### src/rtl/serial_adder.sv
// rtl/serial_adder.sv - bit-serial LSB-first adder, one full-adder cell and a carry flop
module serial_adder #(
  parameter int WIDTH = 8
) (
  input  logic             clk,
  input  logic             rst_n,
  input  logic             start,
  input  logic [WIDTH-1:0] a,
  input  logic [WIDTH-1:0] b,
  input  logic             cin,
  output logic             busy,
  output logic             done,
  output logic [WIDTH-1:0] sum,
  output logic             cout
);

  localparam int CNT_W = $clog2(WIDTH + 1);
  localparam logic [CNT_W-1:0] LAST_CNT = CNT_W'(WIDTH - 1);

  typedef enum logic [1:0] {
    IDLE  = 2'd0,
    SHIFT = 2'd1,
    DONE  = 2'd2
  } state_t;

  state_t state;
  state_t state_nxt;

  logic [WIDTH-1:0] sh_a;
  logic [WIDTH-1:0] sh_b;
  logic [WIDTH-1:0] sh_s;
  logic             c;
  logic [CNT_W-1:0] cnt;

  logic             bit_s;
  logic             bit_c;
  logic             last_bit;
  logic             load;
  logic [WIDTH-1:0] sh_s_nxt;

  always_comb begin
    bit_s    = sh_a[0] ^ sh_b[0] ^ c;
    bit_c    = (sh_a[0] & sh_b[0]) | (c & (sh_a[0] ^ sh_b[0]));
    sh_s_nxt = {bit_s, sh_s[WIDTH-1:1]};
    last_bit = (cnt == LAST_CNT);
    // DONE accepts a new request exactly like IDLE, giving back-to-back operation
    load     = start && (state != SHIFT);
  end

  always_ff @(posedge clk) begin
    if (!rst_n) begin
      state <= IDLE;
    end else begin
      state <= state_nxt;
    end
  end

  always_comb begin
    state_nxt = state;
    case (state)
      IDLE:    if (start) state_nxt = SHIFT;
      SHIFT:   if (last_bit) state_nxt = DONE;
      DONE:    state_nxt = start ? SHIFT : IDLE;
      default: state_nxt = IDLE;
    endcase
  end

  always_comb begin
    busy = (state == SHIFT);
    done = (state == DONE);
  end

  always_ff @(posedge clk) begin
    if (!rst_n) begin
      sh_a <= '0;
      sh_b <= '0;
      sh_s <= '0;
      c    <= 1'b0;
      cnt  <= '0;
      sum  <= '0;
      cout <= 1'b0;
    end else if (load) begin
      sh_a <= a;
      sh_b <= b;
      sh_s <= '0;
      c    <= cin;
      cnt  <= '0;
    end else if (state == SHIFT) begin
      sh_a <= {1'b0, sh_a[WIDTH-1:1]};
      sh_b <= {1'b0, sh_b[WIDTH-1:1]};
      sh_s <= sh_s_nxt;
      c    <= bit_c;
      cnt  <= cnt + 1'b1;
      // The result registers move only as the last bit retires, so they hold while busy
      if (last_bit) begin
        sum  <= sh_s_nxt;
        cout <= bit_c;
      end
    end
  end

endmodule

### config.mk
export PLATFORM = asap7
export DESIGN_NAME = serial_adder
export DESIGN_NICKNAME = d
export VERILOG_FILES = /design/src/rtl/serial_adder.sv
export SDC_FILE = /design/constraint.sdc
export NUM_CORES = 1
export LEC_CHECK = 0
export ABC_AREA = 1
export BUFFER_PORTS_ARGS = -buffer_cell BUFx2_ASAP7_75t_R
export CORE_MARGIN = 1.5
export CORE_UTILIZATION = 40
export CORNER = TC
export CTS_CLUSTER_DIAMETER = 20
export CTS_CLUSTER_SIZE = 12
export DETAILED_ROUTE_END_ITERATION = 10
export RECOVER_POWER = 25
export SYNTH_ARGS = -nofsm -noshare
export SYNTH_HDL_FRONTEND = slang
export SYNTH_SLANG_ARGS = --single-unit
### constraint.sdc
# times in ps, capacitances in fF
create_clock -name clk -period 280 [get_ports clk]
set_input_delay 0 -clock clk [delete_from_list [all_inputs] [get_ports clk]]
set_output_delay 0 -clock clk [all_outputs]
set_load 2 [all_outputs]
# After elaboration in Yosys (flattened, before gate mapping)
# Index checks and enable logic that the tools add are counted.
# word_totals
reg_bits	40
inputBits	20
out_inout_bits	11
elab_cells	38
# classes
addsub	1
eq_ne	6
n_mux	10
bitwise_logic	7
n_reduce_logical	6
# op_table
operator	n
8-bit 2-to-1 mux	4
2-bit case mux with 3 select lines	1
4-bit by 1-bit adder with 4-bit output (second input constant)	1
4-bit by 3-bit equality test with 1-bit output (second input constant)	1
2-bit 2-to-1 mux	2
2-bit by 1-bit inequality test with 1-bit output (second input constant)	2
1-bit 2-to-1 mux	3
3-bit AND reduction	1
1-bit AND	2
2-bit by 1-bit equality test with 1-bit output (second input constant)	1
2-bit equality test (second input constant)	1
2-bit zero test	1
2-bit inequality test (second input constant)	1
1-bit inverter	2
2-bit AND reduction	1
2-bit nonzero test	1
2-bit OR reduction	1
1-bit XOR	2
1-bit logical AND	1
1-bit OR	1

# Longest topological paths before layout
# Gate-level depths: netlist (run 1).
# logic_depth
ltp_word	5
depth_mapped	7
ltp_nobuf	5

# Worst setup path after synthesis (run 1)
# OpenSTA, ideal clock, no wires.
# synth_path
kind	flip-flop to flip-flop
start	reg state[1]
end	reg sh_a[0]
setup_ps	21.5
arrival_ps	185.5
required_ps	258.5
slack_ps	73.0
path_stages_with_launch	7
n_path_buf	1
period_less_slack_ps	207.0
path_cell_list	DFFHQNx1 -> INVx3 -> NOR2x2 -> NOR2x2 -> BUFx6f -> AOI21x1 -> AOI21x1
# synth_between
elab_chain_len	3
elab_cells_between_ends	5
classes_between	eq/ne (2); mux (1); reduce/logical (2)
# synth_rtl
item	line	text
start: declaration	26	state_t state;
start signal: assignment	54	state <= state_nxt;
2-bit by 1-bit inequality test with 1-bit output	47	load = start && (state != SHIFT);
1-bit logical AND	47	
8-bit 2-to-1 mux or 2-bit nonzero test (tied branches)	-	
end signal: assignment	89	sh_a <= {1'b0, sh_a[WIDTH-1:1]};
end: declaration	29	logic [WIDTH-1:0] sh_a;
# Parallel ways exist; a longest one is shown, timed or not.
# A chain may end at the register's enable or synchronous reset.

# Worst setup path in the final report (run 1)
# layout_path
start	reg state[1]
end	reg sh_b[1]
# layout_between
elab_chain_len	3
elab_cells_between_ends	5
classes_between	eq/ne (2); mux (1); reduce/logical (2)
# layout_rtl
item	line	text
2-bit by 1-bit inequality test with 1-bit output	47	
1-bit logical AND	47	
8-bit 2-to-1 mux or 2-bit nonzero test (tied branches)	-	
end signal: assignment	90	sh_b <= {1'b0, sh_b[WIDTH-1:1]};
end: declaration	30	logic [WIDTH-1:0] sh_b;
# Parallel ways exist; a longest one is shown, timed or not.

==> results of run 1 <==
-- state kept, by name, summed over array words and instances, names as in the netlist --
register	flops
sh_s	7
cout	1
state	2
sh_a	8
sh_b	8
sum	8
c	1
cnt	4
-- layer usage --
| metal | vias up | global-route usage |
|---|---|---|
| M6 | 0 | 0 |
| M4 | 17 | 0.0208 |
| M5 | 0 | 0.0147 |
| M3 | 67 | 0.0970 |
| M1 | 868 | - |
| M7 | - | 0 |
| M2 | 1039 | 0.0978 |
-- power breakdown --
part	total (mW)	internal (mW)	leakage [nW]	switching, mW
clock	0.0880	0.0346	0.682	0.0534
combinational	0.0616	0.0268	21.6	0.0348
sequential	0.174	0.171	8.63	0.00369
total	0.324	0.232	30.9	0.0918
-- worst min path at each step --
| stage | endpoint | slack, ps | depth (start not counted) |
|---|---|---|---|
| global route | sh_b[0] | 0.5 | 5 |
| detailed placement | sh_b[7] | 23 | 3 |
| floorplan | state[0] | 3 | 1 |
| CTS | sh_b[0] | 0.03 | 5 |
| global placement | sh_b[7] | 23 | 3 |
| finish | c | 3 | 5 |
-- cell type report --
| cell class | count | area, µm² |
|---|---|---|
| fill | 405 | 34.2 |
| multi-input combinational | 143 | 14.8 |
| sequential | 39 | 11.4 |
| timing repair buffer | 90 | 6.71 |
| tap | 62 | 1.81 |
| inverter | 29 | 1.31 |
| clock buffer | 8 | 0.671 |
-- worst min-delay path, delay by kind of cell --
kind	cells	cell delay, ps
AOI/OAI and AO/OA	1	11
buffers and inverters	3	49
and+or+nand+nor	1	12
-- cell usage in the layout, fill, tap and decap left out, types with 2 or more instances in the layout --
cell type,count
NAND2x1,26
BUFx2,90
AOI21x1,40
INVx1,27
OR3x1,6
BUFx3,5
NOR2x2,5
AND2x2,2
AND3x2,2
DFFHQNx1,39
AOI22x1,2
OA21x2,8
BUFx4f,2
OAI21x1,10
NOR2x1,37
-- cells by family after synthesis --
logic type                 share of synthesized area
buffers and inverters                         0.0995
DFF                                            0.392
AOI/OAI and AO/OA                              0.242
adders and majority gates                    0.00704
and+or+nand+nor                                0.259
-- repair_timing --
item | CTS | global route
hold buffers | 54 | 0
setup endpoints to repair | 0 | 1
endpoints found under the hold margin | 20 | 0
-- metrics by stage --
stage | cell area, µm² | cells | utilization | total power [mW]
global placement | 32.0 | 308 | 0.451 | 0.229
global route | 36.7 | 371 | 0.517 | 0.334
CTS | 36.6 | 370 | 0.516 | 0.326
detailed placement | 32.0 | 308 | 0.451 | 0.229
floorplan | 29.0 | 222 | - | 0.225
finish | 36.7 | 371 | 0.517 | 0.324
==> impl_metrics.py, run 1 <==
metrics = {
    "outcome": {
        "status": "finished, final reports clean",
    },
    "yosys": {
        "netlist_top_cells_count": "40 x AOI21x1, 39 x DFFHQNx1, 37 x NOR2x1",
        "synth-seq-cells": 39,
        "synth-seq-area-share": 0.392,
        "netlist.area_leader.share": 0.392,
        "synth_fp_nets": 243,
        "synth.distinct_cells": 24,
        "synth_area_leaders": "DFFHQNx1 39%, AOI21x1 16%, NOR2x1 11%",
        "async_flop_share": 0,
        "synth.most_common_cell": "AOI21x1",
        "synth_area_leader_cell": "DFFHQNx1",
        "synth_area_um2": 29.0,
        "postSynthAreaPerCell_um2": 0.131,
        "synthCells": 222,
        "ys.warnings.count": 1,
        "synthFlopType": "DFFHQNx1",
    },
    "critical_path": {
        "critical_path_required_ps": 326,
        "r2r_slack_ps": 18,
        "path_cells": "INVx3, NOR2x2, NOR2x2, BUFx3, AOI21x1, BUFx2, AOI21x1, BUFx2",
        "path_max_fanout": 17,
        "cp-end-kind": "register",
        "r2r_start": "state[1]",
        "cp_num_buf_inv": 4,
        "reg2reg_to": "sh_b[1]",
        "r2r_cells": 8,
        "arrival_ps": 308,
        "cp_top_family": "buffers and inverters",
        "cp_num_cells": 8,
        "startpoint_type": "register",
        "crit_path_end": "sh_b[1]",
        "cp_slowest_cell": "DFFHQNx1",
        "crit_start": "state[1]",
        "worst-setup-path-type": "reg2reg",
        "max_stage_delay_ps": 84,
    },
    "sta": {
        "setup_viol": 0,
        "rsz0062_at_grt": "no",
        "finalWorstSetupSlack_ps": 18.0,
        "hold_viol": 0,
        "final.setup.tns_ps": 0,
        "worst_pin_slew_ps": 122,
        "hold_slack_ps": 2.54,
        "slew_headroom": 0.619,
        "finClkSkew_ps": 4.77,
        "fmax_ghz": 3.82,
        "fin_crit_ps": 262,
        "post-route-period-util": 0.936,
        "drv_slew": 0,
    },
    "floorplanning": {
        "initial_utilization": 0.409,
        "die_y_um": 11.5,
        "die_w_um": 11.5,
        "num_rows": 31,
        "core_area_um2": 71.0,
        "design.die.area_um2": 133,
        "io_pins": 31,
    },
    "global_routing": {
        "grt_overflow": 0,
        "first_global_vias": 2018,
        "grt_max_degree": 22,
        "grt_usage": 0.0474,
        "grt_first_pass_wirelength_um": 843,
    },
    "power_and_ir_drop": {
        "p_per_area_mw_per_mm2": 8820,
        "peakVddDrop_v": 0.00223,
        "p_leak_nw": 30.9,
    },
    "detailed_routing": {
        "wl_m3_um": 240,
        "drtPass1Iterations": 2,
        "m4_wirelength_um": 36,
        "wl_per_cell_um": 1.33,
        "m2Wirelength_um": 202,
        "viasPerCell": 5.37,
        "ant_nets": 0,
        "vias": 1991,
        "routed_wl_um": 493,
        "drt-initial-drc-count": 27,
        "drc": 0,
        "top_layer_used": "M5",
    },
    "clock_tree": {
        "cts_root_buffer": "BUFx2",
        "cts_setup_buffers": 0,
        "numCtsBuffers": 5,
        "clk_pin_slew_ps": 35,
        "clock-sinks": 39,
        "clock_path_buffers": 2,
        "cts_tree": "done",
        "h-tree-depth": 2,
        "clk_latency_ps": 53,
        "post_cts_resized": 0,
    },
    "placed_design": {
        "numPortBuffers": 30,
        "hpwl_um": 323,
        "pre_cts_slack_ps": 36.3,
        "gp_congestion": 0.506,
    },
    "hold_path": {
        "min_path_type": "in2reg",
        "hold_start": "cin",
    },
    "finish": {
        "syn_to_final_growth_pct": 26.5,
        "nets": 329,
        "antenna_cells": 0,
        "drive_above_1_share": 0.382,
    },
    "job": {
        "max-cap-violations": 0,
    },
}
No activity file was read; power rests on OpenSTA's default activity.
==> run 2: changes to the inputs <==
--- a/config.mk
+++ b/config.mk
@@ -6,13 +6,14 @@
 export NUM_CORES = 1
 export LEC_CHECK = 0
 export ABC_AREA = 1
-export BUFFER_PORTS_ARGS = -buffer_cell BUFx2_ASAP7_75t_R
 export CORE_MARGIN = 1.5
 export CORE_UTILIZATION = 40
 export CORNER = TC
 export CTS_CLUSTER_DIAMETER = 20
 export CTS_CLUSTER_SIZE = 12
 export DETAILED_ROUTE_END_ITERATION = 10
+export DONT_BUFFER_PORTS = 1
+export PLACE_DENSITY = 0.57
 export RECOVER_POWER = 25
 export SYNTH_ARGS = -nofsm -noshare
 export SYNTH_HDL_FRONTEND = slang
==> run 2 against run 1 <==
  * Critical path depth unchanged
  * Largest power group unchanged
  * Register-to-register slack got worse by 2 ps
  * Non-clock buffer count decreased by 7
  * Via count increased by 0.40%
  * Setup slack got worse by 1.9 ps
  * Cell area decreased by 1.3%
  * Routed wire length increased by 2.2%
==> impl_metrics.py, run 2 (synthesized netlist as in run 1, its figures left out) <==
metrics = {
    "outcome": {
        "status": "finished, final reports clean",
    },
    "finish": {
        "drive_above_1_share": 0.369,
        "antenna_cells": 0,
        "final_cell_mix": "83 x BUFx2, 40 x AOI21x1, 39 x DFFHQNx1",
        "final_common_cell": "BUFx2",
        "nets": 321,
        "top_regs": "sh_a x8, sh_b x8, sum x8",
        "fill_cells": 381,
        "syn_to_final_growth_pct": 24.9,
    },
    "floorplanning": {
        "design.die.area_um2": 133,
        "num_rows": 31,
        "die_y_um": 11.5,
        "core_area_um2": 71.0,
        "io_pins": 31,
        "die_w_um": 11.5,
        "initial_utilization": 0.409,
    },
    "placed_design": {
        "numPortBuffers": 0,
        "pre_cts_slack_ps": 36.1,
        "gp_congestion": 0.516,
        "hpwl_um": 313,
    },
    "sta": {
        "worst_pin_slew_ps": 124,
        "post-route-period-util": 0.943,
        "final.setup.tns_ps": 0,
        "fmax_ghz": 3.79,
        "hold_slack_ps": 2.74,
        "setup_viol": 0,
        "fin_crit_ps": 264,
        "rsz0062_at_grt": "no",
        "hold_viol": 0,
        "drv_slew": 0,
        "finClkSkew_ps": 5.48,
        "finalWorstSetupSlack_ps": 16.1,
        "slew_headroom": 0.614,
    },
    "critical_path": {
        "cp-end-kind": "register",
        "r2r_start": "state[1]",
        "critical_path_required_ps": 323,
        "r2r_slack_ps": 16,
        "reg2reg_to": "sh_a[7]",
        "r2r_cells": 8,
        "worst-setup-path-type": "reg2reg",
        "path_max_fanout": 10,
        "startpoint_type": "register",
        "arrival_ps": 307,
    },
    "clock_tree": {
        "cts_root_buffer": "BUFx2",
        "h-tree-depth": 2,
        "clock_path_buffers": 2,
        "numCtsBuffers": 5,
        "clk_pin_slew_ps": 39,
        "post_cts_resized": 0,
        "cts_tree": "done",
        "clk_latency_ps": 55,
        "clock-sinks": 39,
    },
    "power_and_ir_drop": {
        "p_per_area_mw_per_mm2": 9210,
        "peakVddDrop_v": 0.00241,
        "p_total_mw": 0.334,
        "p_leak_nw": 30.5,
    },
    "hold_path": {
        "min_path_type": "in2reg",
        "hold_start": "start",
        "whs_endpoint": "sh_s[7]",
        "hold_path_depth": 4,
    },
    "detailed_routing": {
        "vias": 1999,
        "drc": 0,
        "viasPerCell": 5.51,
        "drtPass1Iterations": 2,
        "ant_nets": 0,
        "wl_per_cell_um": 1.39,
        "routed_wl_um": 504,
        "drt-initial-drc-count": 26,
    },
    "global_routing": {
        "grt_overflow": 0,
        "grt_usage": 0.0490,
        "first_global_vias": 1991,
        "grt_max_degree": 33,
        "grt_first_pass_wirelength_um": 871,
    },
    "job": {
        "max-cap-violations": 0,
    },
}
==> run 2: cell count changes in the layout (fill, tap and decap cells not counted), sizes merged <==
cell / before / now
NAND2: 27 / 26
INV: 29 / 30
BUF: 98 / 90
==> run 2: routing by layer <==
layer	track usage	vias to the layer above	wire length [µm]
M4	0.0226	19	44
M5	0.0150	0	18
M1	-	851	-
M3	0.102	76	247
M2	0.0978	1053	193
M7	0	-	0
M6	0	0	0
==> run 2: worst max-delay path by stage <==
stage | startpoint | endpoint
2_1_floorplan | state[1] | sh_a[0]
3_3_place_gp | state[1] | cnt[2]
3_5_place_dp | state[1] | cnt[2]
4_1_cts | state[1] | sh_a[7]
5_1_grt | state[1] | sh_a[7]
6_report | state[1] | sh_a[7]
==> run 2: final cells by class <==
cell class / count / area (µm²) / share of cell area
multi-input cells: 142 / 14.8 / 0.407
inverters: 29 / 1.31 / 0.0362
flip-flops and latches: 39 / 11.4 / 0.314
clock inverters: 1 / 0.0729 / 0.00201
repair buffers: 83 / 6.24 / 0.172
clock buffers: 7 / 0.685 / 0.0189
well taps: 62 / 1.81 / 0.0499
==> run 2: critical path: stages (launching register included) <==
cell      delay, ps
DFFHQNx1         70
INVx3            14
NOR2x2           23
NOR2x2           41
BUFx6f           35
AOI22x1          11
BUFx2            26
NOR2x2            9
BUFx2            19
==> run 2: what timing repair did <==
action / CTS / global route
endpoints found under the hold margin: 30 / 0
endpoints found under the setup margin: 0 / 3
setup buffers: 0 / 2
hold buffers: 77 / 0
==> run 2: stage by stage <==
| stage | util | std cells | instance area, µm² |
|---|---|---|---|
| 4_1_cts | 0.509 | 361 | 36.1 |
| 2_1_floorplan | - | 222 | 29.0 |
| 5_1_grt | 0.511 | 363 | 36.2 |
| 3_5_place_dp | 0.419 | 276 | 29.7 |
| 3_3_place_gp | 0.419 | 276 | 29.7 |
| 6_report | 0.511 | 363 | 36.2 |
==> run 2: power breakdown <==
| group | total (mW) | leakage [nW] | switching (mW) | internal, mW |
|---|---|---|---|---|
| clock | 0.0979 | 0.861 | 0.0569 | 0.0411 |
| sequential | 0.174 | 8.63 | 0.00371 | 0.170 |
| combinational | 0.0618 | 21.0 | 0.0347 | 0.0270 |
| total | 0.334 | 30.5 | 0.0953 | 0.239 |
==> run 3: changes to the inputs <==
==> constraint.sdc (replaced) <==
# times in ps, capacitances in fF
create_clock -name clk -period 310 [get_ports clk]
set_input_delay 0 -clock clk [delete_from_list [all_inputs] [get_ports clk]]
set_output_delay 0 -clock clk [all_outputs]
set_load 2 [all_outputs]
==> run 3 against run 2 <==
  * Core utilization shrank 0.43 points
  * Power shrank 12%
  * Cell count down 0.83%
  * Maximum frequency down 6.2%
  * Global-route usage barely moved
  * Sequential share of layout area is 0.27 points higher
  * Highest routed layer unchanged
==> impl_metrics.py, run 3 (synthesized netlist as in run 1, its figures left out) <==
metrics = {
    "sta": {
        "setup_viol": 0,
        "rsz0062_at_grt": "no",
        "final.setup.tns_ps": 0,
        "slew_headroom": 0.623,
        "finClkSkew_ps": 4.20,
        "fin_crit_ps": 281,
        "post-route-period-util": 0.908,
        "worst_pin_slew_ps": 121,
        "drv_slew": 0,
        "hold_slack_ps": 2.70,
        "hold_viol": 0,
        "finalWorstSetupSlack_ps": 28.5,
        "fmax_ghz": 3.55,
    },
    "detailed_routing": {
        "wl_per_cell_um": 1.39,
        "drtPass1Iterations": 2,
        "routed_wl_um": 502,
        "drc": 0,
        "ant_nets": 0,
        "drt-initial-drc-count": 56,
        "viasPerCell": 5.54,
        "vias": 1996,
    },
    "hold_path": {
        "min_path_type": "in2reg",
        "hold_start": "rst_n",
    },
    "critical_path": {
        "path_max_fanout": 12,
        "arrival_ps": 324,
        "r2r_start": "state[1]",
        "critical_path_required_ps": 353,
        "crit_start": "state[1]",
        "max_stage_delay_ps": 76,
        "cp_top_family": "buffers and inverters",
        "path_cells": "INVx3, NOR2x2, NOR2x2, BUFx3, AOI21x1, BUFx2, AOI21x1, BUFx2",
        "startpoint_type": "register",
        "worst-setup-path-type": "reg2reg",
        "cp-end-kind": "register",
        "cp_slowest_cell": "DFFHQNx1",
        "cp_num_buf_inv": 4,
    },
    "outcome": {
        "status": "finished, final reports clean",
    },
    "power_and_ir_drop": {
        "peakVddDrop_v": 0.00202,
        "p_per_area_mw_per_mm2": 8220,
        "p_leak_nw": 30.1,
        "p_total_mw": 0.295,
    },
    "clock_tree": {
        "cts_tree": "done",
        "cts_root_buffer": "BUFx2",
        "clk_pin_slew_ps": 37,
        "clock-sinks": 39,
        "clock_path_buffers": 2,
        "numCtsBuffers": 5,
        "cts_setup_buffers": 0,
        "clk_latency_ps": 54,
        "h-tree-depth": 2,
    },
    "finish": {
        "final_common_cell": "BUFx2",
        "stdcell_count": 360,
        "regArea_um2": 11.4,
        "final_cell_mix": "81 x BUFx2, 40 x AOI21x1, 39 x DFFHQNx1",
        "top_regs": "sh_a x8, sh_b x8, sum x8",
        "drive_above_1_share": 0.362,
        "multi_input_area_um2": 14.8,
        "syn_to_final_growth_pct": 23.9,
        "antenna_cells": 0,
        "fill_cells": 389,
        "nets": 318,
    },
    "job": {
        "max-cap-violations": 0,
    },
    "floorplanning": {
        "core_area_um2": 71.0,
        "initial_utilization": 0.409,
        "design.die.area_um2": 133,
        "io_pins": 31,
        "die_w_um": 11.5,
        "die_y_um": 11.5,
        "num_rows": 31,
    },
    "placed_design": {
        "hpwl_um": 331,
        "gp_congestion": 0.506,
        "numPortBuffers": 0,
        "numPlacedInstances": 277,
        "pre_cts_slack_ps": 65.5,
    },
    "global_routing": {
        "first_global_vias": 1952,
        "grt_max_degree": 19,
        "grt_usage": 0.0494,
        "grt_overflow": 0,
        "grt_first_pass_wirelength_um": 879,
    },
}
-- run 3: cell count changes in the layout (fill, tap and decap cells not counted), sizes merged --
| cell | previous run | this run |
|---|---|---|
| BUF | 90 | 88 |
| INV | 30 | 29 |
-- run 3: where the power goes --
part	total (mW)	switching [mW]	internal [mW]
Combinational	0.0562	0.0314	0.0248
Clock	0.0819	0.0506	0.0313
Sequential	0.157	0.00338	0.154
Total	0.295	0.0854	0.210
-- run 3: layout make-up --
cell class | count | share of cell area
Clock buffer | 8 | 0.0187
Timing Repair Buffer | 80 | 0.168
Inverter | 29 | 0.0365
Sequential cell | 39 | 0.316
Multi-Input combinational cell | 142 | 0.411
Tap cell | 62 | 0.0503
-- run 3: worst min-delay path, cell delays in order --
cell     delay (ps)
BUFx2            15
BUFx2            19
INVx2            25
AOI21x1          14
-- run 3: path summary, 6_finish.rpt --
kind	slack (ps)	cells after the start	endpoint
worst max-delay path	29	8	sh_a[0]
worst min-delay path	3	4	sum[0]
worst max register to register	29	8	sh_a[0]
worst min register to register	70	2	cnt[0]
-- run 3: per-layer routing --
| layer | wire length [µm] | up-vias | global-route usage |
|---|---|---|---|
| M6 | 0 | 0 | 0 |
| M2 | 207 | 1064 | 0.106 |
| M4 | 37 | 20 | 0.0214 |
| M5 | 18 | 0 | 0.0144 |
| M3 | 240 | 67 | 0.0984 |
| M1 | - | 845 | - |
| M7 | 0 | - | 0 |
-- run 3: timing repair --
action / in CTS / in global routing
hold buffers: 75 / 0
hold endpoints to repair: 29 / 0
resized for setup: 0 / 0
-- run 3: metrics by stage --
step           area, µm²   util
5_1_grt             35.9  0.506
2_1_floorplan       29.0      -
3_3_place_gp        29.8  0.420
3_5_place_dp        29.8  0.420
6_report            35.9  0.506
4_1_cts             36.0  0.507
